$ cat src/rtl/cp0_unit.sv
// Coprocessor-0 register file (SR, Cause, EPC, PRId) and interrupt request generation.
// Optional Count/Compare timer is enabled with `define CP0_TIMER_EN.
module cp0_unit #(
  parameter logic [31:0] PRID_VALUE = 32'h0000_0001,
  parameter logic [31:0] EPC_RESET  = 32'h0000_0000
) (
  input  logic        clk,
  input  logic        reset,
  input  logic [5:0]  hw_int,
  input  logic [31:0] pc_in,
  input  logic        exl_set,
  input  logic        exl_clr,
  input  logic        we,
  input  logic [4:0]  addr,
  input  logic [31:0] wdata,
  output logic [31:0] rdata,
  output logic [31:0] epc_out,
  output logic        int_request
);

  logic [7:0]  r_im;
  logic        r_exl;
  logic        r_ie;
  logic [7:0]  r_ip;
  logic [31:0] r_epc;
  logic        w_wr;
  logic        w_ip7;
  logic        w_unused;

  // The controller pairs cp0_reg_write_en with exl_set, so entry masks the write.
  assign w_wr     = we & ~exl_set;
  assign w_unused = ^pc_in[1:0];

`ifdef CP0_TIMER_EN
  logic [31:0] r_count;
  logic [31:0] r_compare;
  logic        r_timer_pending;
  logic [31:0] w_count_inc;

  assign w_count_inc = r_count + 32'd1;
  assign w_ip7       = hw_int[5] | r_timer_pending;

  always_ff @(posedge clk) begin
    if (reset) begin
      r_count         <= 32'd0;
      r_compare       <= 32'd0;
      r_timer_pending <= 1'b0;
    end else begin
      if (w_wr && addr == 5'd9) begin
        r_count <= wdata;
      end else begin
        r_count <= w_count_inc;
      end
      // A Compare write acknowledges the timer and takes priority over a new match.
      if (w_wr && addr == 5'd11) begin
        r_compare       <= wdata;
        r_timer_pending <= 1'b0;
      end else if (!(w_wr && addr == 5'd9) && w_count_inc == r_compare) begin
        r_timer_pending <= 1'b1;
      end
    end
  end
`else
  assign w_ip7 = hw_int[5];
`endif

  always_ff @(posedge clk) begin
    if (reset) begin
      r_im  <= 8'd0;
      r_exl <= 1'b0;
      r_ie  <= 1'b0;
      r_ip  <= 8'd0;
      r_epc <= EPC_RESET;
    end else begin
      r_ip[7:2] <= {w_ip7, hw_int[4:0]};
      if (exl_set) begin
        r_epc <= {pc_in[31:2], 2'b00};
        r_exl <= 1'b1;
      end else begin
        if (exl_clr) begin
          r_exl <= 1'b0;
        end
        // An SR write in the same cycle as eret overrides the EXL clear.
        if (w_wr) begin
          case (addr)
            5'd12: begin
              r_im  <= wdata[15:8];
              r_exl <= wdata[1];
              r_ie  <= wdata[0];
            end
            5'd13:   r_ip[1:0] <= wdata[9:8];
            5'd14:   r_epc     <= {wdata[31:2], 2'b00};
            default: ;
          endcase
        end
      end
    end
  end

  always_comb begin
    rdata = 32'd0;
    case (addr)
      5'd12:   rdata = {16'd0, r_im, 6'd0, r_exl, r_ie};
      5'd13:   rdata = {16'd0, r_ip, 8'd0};
      5'd14:   rdata = r_epc;
      5'd15:   rdata = PRID_VALUE;
`ifdef CP0_TIMER_EN
      5'd9:    rdata = r_count;
      5'd11:   rdata = r_compare;
`endif
      default: rdata = 32'd0;
    endcase
  end

  assign epc_out     = r_epc;
  assign int_request = r_ie & ~r_exl & (|(r_ip & r_im));

endmodule

$ cat config.mk
export PLATFORM = ihp-sg13g2
export DESIGN_NAME = cp0_unit
export DESIGN_NICKNAME = d
export VERILOG_FILES = /design/src/rtl/cp0_unit.sv
export SDC_FILE = /design/constraint.sdc
export NUM_CORES = 1
export LEC_CHECK = 0
export ABC_AREA = 1
export BUFFER_PORTS_ARGS = -buffer_cell sg13g2_buf_2
export CAP_MARGIN = 25
export CORE_MARGIN = 17
export CORE_UTILIZATION = 30
export CTS_CLUSTER_DIAMETER = 80
export CTS_CLUSTER_SIZE = 4
export DETAILED_ROUTE_END_ITERATION = 10
export PLACE_DENSITY = 0.58
export SLEW_MARGIN = 20
export SYNTH_ARGS = -nofsm -noshare
export SYNTH_HDL_FRONTEND = slang
export SYNTH_SLANG_ARGS = --single-unit
$ cat constraint.sdc
create_clock -name clk -period 1.5 [get_ports clk]
set_input_delay 0.375 -clock clk [delete_from_list [all_inputs] [get_ports clk]]
set_output_delay 0.375 -clock clk [all_outputs]
set_load 0.03 [all_outputs]
==> results of run 1 <==
-- power groups by stage --
stage	Sequential [mW]	Clock (mW)	Combinational (mW)
after floorplan	1.90	0	0.234
after global placement	1.85	0	0.416
after detailed placement	1.86	0	0.421
after global routing	1.84	0.597	0.468
final	1.83	0.511	0.422
after CTS	1.83	0.545	0.423
-- per-layer routing --
metal | track usage [%] | routed length [um] | vias to the layer above
Metal5 | 0 | 0 | -
Metal3 | 9.792 | 5391 | 30
Metal4 | 0 | 108 | 0
Metal2 | 16.87 | 8100 | 1185
Metal1 | - | - | 1648
-- kinds of logic (layout without fill, tap and decap cells) --
group	after synthesis	in the layout	share of synthesized area [%]
simple gates	252	252	38.94
buf+inv	55	226	10.85
flops	48	48	42.34
compound gates	35	35	6.305
mux	4	4	1.307
other cells	2	50	0.2614
-- flip-flops by register name (all words and copies together) (netlist names) --
register	count
epc_out	30
r_im	8
r_ip	8
r_exl	1
r_ie	1
-- worst reg2reg max path: stages (launching register included) --
cell,delay [ns]
dfrbpq_1,0.18
inv_1,0.05
o21ai_1,0.09
nor2_1,0.05
nor3_1,0.09
-- worst min-delay path by stage --
stage               from      end  slack [ns]
3_5_place_dp     r_im[2]  r_im[2]        0.32
5_1_grt        hw_int[0]  r_ip[2]        0.26
3_3_place_gp     r_im[4]  r_im[4]        0.32
2_1_floorplan       r_ie     r_ie        0.30
4_1_cts        hw_int[2]  r_ip[4]        0.28
6_report       hw_int[1]  r_ip[3]        0.29
-- layout by cell type (no fill, tap or decap) --
master	synthesis	routed
a21oi_1	24	24
a21oi_2	4	4
a221oi_1	2	2
buf_1	8	25
buf_2	4	148
buf_4	0	12
buf_8	8	9
dfrbpq_1	48	48
inv_1	29	27
inv_2	2	4
inv_4	1	1
mux2_1	4	4
nand2_1	61	60
nand2_2	26	27
nand3_1	14	14
nor2_1	75	70
nor2_2	26	31
nor2b_1	33	32
nor2b_2	2	3
nor3_1	12	12
nor3_2	3	3
o21ai_1	5	5
tiehi	1	48
tielo	1	2
-- repair_timing --
action	4_1_cts	5_1_grt
resized for setup	1	14
endpoints found under the setup margin	1	28
pin swaps	0	4
setup buffers	0	2
-- final cells by class --
cell class / instances / area [um2] / area share [%]
repair buffers: 185 / 1780 / 23.98
tie cells: 50 / 362.9 / 4.889
inverters: 32 / 186.9 / 2.518
multi-input cells: 291 / 2611 / 35.17
flip-flops and latches: 48 / 2351 / 31.68
clock buffers: 9 / 130.6 / 1.760
==> impl_results.md, run 1 <==
* Critical path's top delay family: buffers and inverters
* IO buf count at 140
* Final WL at about 14000 um
* Fin crit period at around 1.5 ns
* Clock Latency Late Sink at between 0.2 and 0.25 ns
* Antenna diodes at 0
* Crit-path cells: buf_2 -> nor2b_2 -> nor2b_2 -> buf_2 -> buf_8 -> nand2_1 -> nand3_1 -> buf_2
* First-pass GRT wire length at 21020 um
* Unrepaired setup endpoints after global routing: true
* Ys flop type: dfrbpq_1
* P_leak at between 600 and 700 nW
* Synth top cells by count: 75 x nor2_1, 61 x nand2_1, 48 x dfrbpq_1, 33 x nor2b_1, 29 x inv_1
* Final period utilization at 96.70%
* Placed Cells incl. Taps at about 600
* Vias in the first global route at between 3000 and 4000
* Share of layout cells above drive strength 1 at 39.35%
* Wire per inst at about 22 um
* Max-cap violations at 0
* Crit path largest cell delay at 0.12 ns
* Die Ht at roughly 170 um
* First-pass DRT Iterations at 4
* Core area at 17910 um2
* Comb pwr share at between 15 and 20%
* Max_slew headroom at 92.21%
* Area growth from synthesis to layout at 33.65%
* Startpoint Class: input port
* Clock root buffer: buf_4
* Warnings, synthesis at 1
* Post-synth cell types at 24
* Worst Reg-to-Reg Cells at 4
* Pins over their fanout limit at 0
* Hold buffers post-CTS at 0
* Largest net degree at the start of global routing at 9
* Final Skew at 0 ns
* Crit path buf inv count at 4
* Post-DP HPWL at 11480 um
* Crit path depth at 8
* Clock Path Buffers at 2
* Power per Cell Area at around 370 nW/um2
* Num CTS Buffers at 9
* Worst setup startpoint: addr[1]
* Drt initial violations at approximately 130
* Reg clk slew, reported paths at roughly 0.050 ns
* Sequential group share of total power at roughly two thirds
* Dominant cell type by area after synthesis: dfrbpq_1
* Most frequent cell after synthesis: nor2_1
* Initial Util at approximately 31%
* Fmax at 689.4 MHz
* Tap cells at 0
* RR Startpoint: r_exl
* Sw Ratio at around 20%
* Grt total ovfl at 0
* Slowest stage cell, crit path: nor2b_2
* Sequential area share after synthesis at 42.34%
* DRC Markers at 0
* Yosys top cell area share at ~42%
* Slew of the pin with the lowest slew margin at ~0.20 ns
* Synth Cell Area at around 5600 um2
* Post-Layout Cell Count at about 600
* Worst Slack Setup Final at 0.04955 ns
* Hold slack at 0.2919 ns
* Clock power frac at 18.5%
* Switching Power at approximately 0.56 mW
* Vias at about 2900
* CP Data Required Time at approximately 1.1 ns
* Pint at ~2.2 mW
* Routability cong. at between 0.5 and 0.6
* H-tree levels at 3
* Kind of critical path: input port to output pin
* Layout fillers at ~1200
* Row count at 35
* Final Hold Vio Count at 0
* Die area at about 29000 um2
* IO Pins at ~150
* Status: complete, no violations
* Final Instance Area at approximately 7400 um2
* CP most frequent cell: buf_2
* Clock Sink Count at between 40 and 50
* Hold depth at 2
* Post-route antenna net violation count at 0
* Crit path arrival time at about 1.1 ns
* Total GRT Usage at around 6.5%
* CTS tree: done
* Synth area leaders: dfrbpq_1 42%, nor2_1 9.8%, nand2_1 8.0%
* Final core utilization at between 40% and 50%
* Worst Setup End Kind: output pin
* Peak supply drop at ~5.6 mV
* Worst setup path endpoint: rdata[9]
* Die span in x at 170.1 um
* CP Max Fanout at 8
* Placed cell area at approximately 7000 um2
* Min-delay worst type: input port to register
* # nets final at approximately 700
* Max Slew Vio Count at 0
* Syn Inst Count at slightly below 400
* Via density at 4.655
* Setup_tns at 0 ns
* Pre-CTS WS at 0.002177 ns
* Initial antenna violation count at 0
* Final setup vio count at 0
* Post-synthesis register bit count at 48
* R2R Path End: r_exl
* Total Power at between 2 and 3 mW
* R2R setup slack at just over 0.9 ns
* Syn avg cell area at about 14 um2
(Power assumes the default switching activity.)
==> run 2: changes to the inputs <==
- CORE_UTILIZATION: 30 -> 35
- PLACE_DENSITY: 0.58 -> 0.66
- SKIP_LAST_GASP: not set -> 1
==> impl_results.md, run 2 (synthesis results as in run 1) <==
* RR Startpoint: r_exl
* Unrepaired setup endpoints after global routing: false
* Clock root buffer: buf_4
* Hold buffers post-CTS at 0
* Kind of critical path: input port to output pin
* IO buf count at 140
* Num CTS Buffers at 9
* Final setup vio count at 0
* Final Skew at 0 ns
* Fmax at 689.8 MHz
* R2R setup slack at slightly below 0.9 ns
* # nets final at 697
* Core area at 15150 um2
* CTS tree: done
* Total GRT Usage at 7.176%
* Initial Util at between 30% and 40%
* H-tree levels at 3
* Worst setup startpoint: addr[1]
* Clock Path Buffers at 2
* Slowest stage cell, crit path: nor2b_2
* First-pass DRT Iterations at 4
* Placed cell area at approximately 7100 um2
* Vias at approximately 2900
* Seq. cell area at ~2400 um2
* Status: complete, no violations
* Layout fillers at between 1000 and 1500
* Post-DP HPWL at between 10000 and 15000 um
* Final WL at between 10000 and 15000 um
* Peak supply drop at roughly 4.2 mV
* Tap cells at 0
* Fin crit period at approximately 1.4 ns
* Power per Cell Area at roughly 370 nW/um2
* Reg clk slew, reported paths at roughly 0.050 ns
* Grt total ovfl at 0
* IO Pins at around 150
* Crit path largest cell delay at ~0.13 ns
* Final Instance Area at 7354 um2
* Commonest non-fill, non-tap cell in the layout: buf_2
* Max Slew Vio Count at 0
* First-pass GRT wire length at between 20000 and 25000 um
* Worst Reg-to-Reg Cells at 4
* Startpoint Class: input port
* Area growth from synthesis to layout at 32.41%
* Final period utilization at just under 100%
* Crit-path cells: buf_8 -> nor2b_2 -> nor2b_2 -> buf_2 -> buf_8 -> nand2_1 -> nand3_1 -> buf_4
* Share of layout cells above drive strength 1 at between 30% and 40%
* Final Hold Vio Count at 0
* Drt initial violations at around 130
* R2R Path End: r_exl
* CP Data Required Time at roughly 1.1 ns
* Via density at approximately 4.7
* Die area at roughly 26000 um2
* Final core utilization at between 40% and 50%
* Worst setup path endpoint: rdata[10]
* Max_slew headroom at 91.38%
* Post-route antenna net violation count at 0
* Max-cap violations at 0
* CP Max Fanout at 8
* Slew of the pin with the lowest slew margin at approximately 0.22 ns
* Clock Sink Count at 48
* Total Power at about 2.7 mW
* Largest net degree at the start of global routing at 9
* Commonest non-fill, non-tap cells in the layout: 148 x buf_2, 75 x nor2_1, 57 x nand2_1
* Crit path depth at 8
* Die Ht at 160.0 um
* DRC Markers at 0
* Initial antenna violation count at 0
* Crit path arrival time at 1.07 ns
* Routability cong. at approximately 0.54
* Area of the multi-input gates at about 2600 um2
* Antenna diodes at 0
* Row count at 32
* Worst Setup End Kind: output pin
* P_leak at ~510 nW
* Vias in the first global route at between 3000 and 4000
* Max reg flops at 30
* Crit path buf inv count at 4
* Clock Latency Late Sink at around 0.23 ns
* Min-delay worst type: input port to register
* Critical path's top delay family: buffers and inverters
* Die span in x at around 160 um
* Wire per inst at 22.00 um
* Pins over their fanout limit at 0
## run 2: worst min path at each step
stage | to | slack, ns | start | cells after the start
after floorplan | r_ie | 0.30 | r_ie | 2
after global placement | r_im[5] | 0.31 | r_im[5] | 2
after detailed placement | r_ip[1] | 0.32 | r_ip[1] | 2
after CTS | r_ip[3] | 0.28 | hw_int[1] | 2
after global routing | r_ip[3] | 0.26 | hw_int[1] | 2
final | r_ip[3] | 0.29 | hw_int[1] | 2
## run 2: cell type report
class	instances	share of cell area (%)
clock buffer	9	1.776
inverter	32	2.714
multi-input combinational	291	35.41
sequential	48	31.98
tie	50	4.935
timing repair buffer	185	23.19
## run 2: layer usage
layer	vias to the layer above	track usage, %	wire length (um)
Metal5	-	0	0
Metal2	1228	19.19	8078
Metal4	0	0	161
Metal3	27	10.54	5287
Metal1	1644	-	-
## run 2: what timing repair did
item	in CTS	in global routing
setup buffers	0	2
pin swaps	0	6
endpoints found under the setup margin	23	29
resized for setup	4	11
## run 2: power breakdown
group / switching [mW] / internal [mW]
clock: 0.277 / 0.221
sequential: 0.0327 / 1.80
combinational: 0.235 / 0.183
## run 2: per-stage QoR
step / hold slack (ns) / setup WS [ns] / setup TNS [ns] / std cells
6_report: 0.2901 / 0.05029 / 0 / 615
5_1_grt: 0.2554 / 0.002831 / 0 / 615
4_1_cts: 0.2770 / -0.008099 / -0.03568 / 613
3_5_place_dp: 0.3172 / -0.06672 / -1.082 / 604
3_3_place_gp: 0.3133 / -0.03226 / -0.5995 / 604
2_1_floorplan: 0.2999 / 0.04994 / 0 / 444
==> run 3: changes to the inputs <==
- CTS_BUF_LIST: not set -> sg13g2_buf_8
==> impl_results.md, run 3 (synthesis results as in run 1) <==
* Vias in the first global route at approximately 3100
* Final WL at 13520 um
* Initial antenna violation count at 0
* Num CTS Buffers at 9
* Slew of the pin with the lowest slew margin at around 0.22 ns
* Kind of critical path: input port to output pin
* CTS tree: done
* Reg clk slew, reported paths at about 0.03 ns
* Clock power frac at between 20% and 30%
* Wire per inst at approximately 22 um
* Metal3 WL post-DR at 5253 um
* Initial Util at 36.65%
* First-pass GRT wire length at between 20000 and 25000 um
* P_leak at 503.8 nW
* Fin crit period at between 1 and 1.5 ns
* # nets final at between 600 and 700
* Worst setup startpoint: addr[1]
* Final Hold Vio Count at 0
* Sw Ratio at 19.30%
* Routability cong. at 0.5404
* Clock Path Buffers at 2
* Post-DP HPWL at ~11000 um
* Hold buffers post-CTS at 0
* Fmax at roughly 690 MHz
* Vias at slightly below 3000
* Total GRT Usage at ~7.1%
* Min-Delay Startpoint: r_im[1]
* Crit-path cells: buf_8 -> nor2b_2 -> nor2b_2 -> buf_2 -> buf_8 -> nand2_1 -> nand3_1 -> buf_4
* Clock Latency Late Sink at 0.17 ns
* Setup_tns at 0 ns
* Post-route antenna net violation count at 0
* Core area at around 15000 um2
* Final period utilization at between 90 and 100%
* Layout fillers at 1013
* Max-cap violations at 0
* Switching Power at 0.5817 mW
* CP Max Fanout at 8
* Power per Cell Area at just over 400 nW/um2
* Max_slew headroom at just over 90%
* Max reg flops at 30
* Row count at 32
* Metal2 WL at roughly 8100 um
* Share of layout cells above drive strength 1 at 38.54%
* Min-delay worst type: register to register
* First-pass DRT Iterations at 4
* Commonest non-fill, non-tap cells in the layout: 148 x buf_2, 75 x nor2_1, 57 x nand2_1
* Final core utilization at 49.07%
* Pint at roughly 2.4 mW
* RR Startpoint: r_exl
* Die span in x at ~160 um
* Largest net degree at the start of global routing at 9
* Final Skew at 0 ns
* Total Power at roughly 3.0 mW
* IO buf count at 140
* Startpoint Class: input port
* DRC Markers at 0
* Routed Metal4 length at between 150 and 200 um
* Max Slew Vio Count at 0
* Crit path buf inv count at 4
* Commonest non-fill, non-tap cell in the layout: buf_2
* Drt initial violations at about 130
* CP Data Required Time at approximately 1.1 ns
* Crit path arrival time at 1.08 ns
* IO Pins at between 100 and 150
* Final setup vio count at 0
* Clock Sink Count at 48
* Die area at between 20000 and 30000 um2
* Crit path largest cell delay at about 0.13 ns
* Comb pwr share at between 10% and 20%
* Clock root buffer: buf_8
* Worst Setup End Kind: output pin
* Critical path's top delay family: buffers and inverters
* Hold slack at around 0.33 ns
* Via density at between 4 and 5
* H-tree levels at 3
* Slowest stage cell, crit path: nor2b_2
* Die Ht at between 150 and 200 um
* Tap cells at 0
* Grt total ovfl at 0
* Area growth from synthesis to layout at 33.88%
* Antenna diodes at 0
* Peak supply drop at about 5.8 mV
* Status: complete, no violations
* Sequential group share of total power at between 60 and 70%
* Unrepaired setup endpoints after global routing: false
* Pins over their fanout limit at 0
## run 3: cell type report
cell class / instances / area [um2] / area share, %
Multi-Input combinational cell: 291 / 2604 / 35.02
Sequential cell: 48 / 2351 / 31.63
Timing Repair Buffer: 185 / 1706 / 22.94
Tie cell: 50 / 362.9 / 4.880
Clock buffer: 9 / 212.3 / 2.855
Inverter: 32 / 199.6 / 2.684
## run 3: final timing paths
path              slack [ns]   endpoint  cells past startpoint
setup / recovery        0.05  rdata[10]                      8
hold / removal          0.33    r_im[1]                      2
setup reg to reg        0.89      r_exl                      4
hold reg to reg         0.33    r_im[1]                      2
## run 3: power by group through the flow
| stage | Combinational, mW | Clock (mW) | Sequential (mW) |
|---|---|---|---|
| floorplan | 0.234 | 0 | 1.90 |
| global placement | 0.409 | 0 | 1.85 |
| detailed placement | 0.415 | 0 | 1.86 |
| CTS | 0.417 | 0.785 | 1.84 |
| global route | 0.460 | 0.829 | 1.85 |
| finish | 0.418 | 0.756 | 1.84 |
## run 3: layer usage
layer	up-vias	part of all wire [%]	track usage, %
Metal3	31	39	10.46
Metal4	0	1.4	0
Metal1	1645	-	-
Metal2	1206	60	19.07
Metal5	-	0	0
## run 3: worst register-to-register path: stages, from the launching register on
cell and delay (ns):
dfrbpq_1 0.17, inv_1 0.06, o21ai_1 0.10, nor2_1 0.06, nor3_1 0.10
## run 3: repair_timing
item | in CTS | in global routing
setup buffers | 0 | 2
gates resized for setup | 4 | 11
setup endpoints to repair | 23 | 29
pin swaps | 0 | 6
## run 3: through the flow
| step | area [um2] | std cells | setup slack, ns |
|---|---|---|---|
| global route | 7435 | 615 | 0.002831 |
| finish | 7435 | 615 | 0.04970 |
| detailed placement | 7147 | 604 | -0.06672 |
| global placement | 7147 | 604 | -0.03226 |
| floorplan | 5902 | 444 | 0.04994 |
| CTS | 7366 | 613 | -0.008099 |
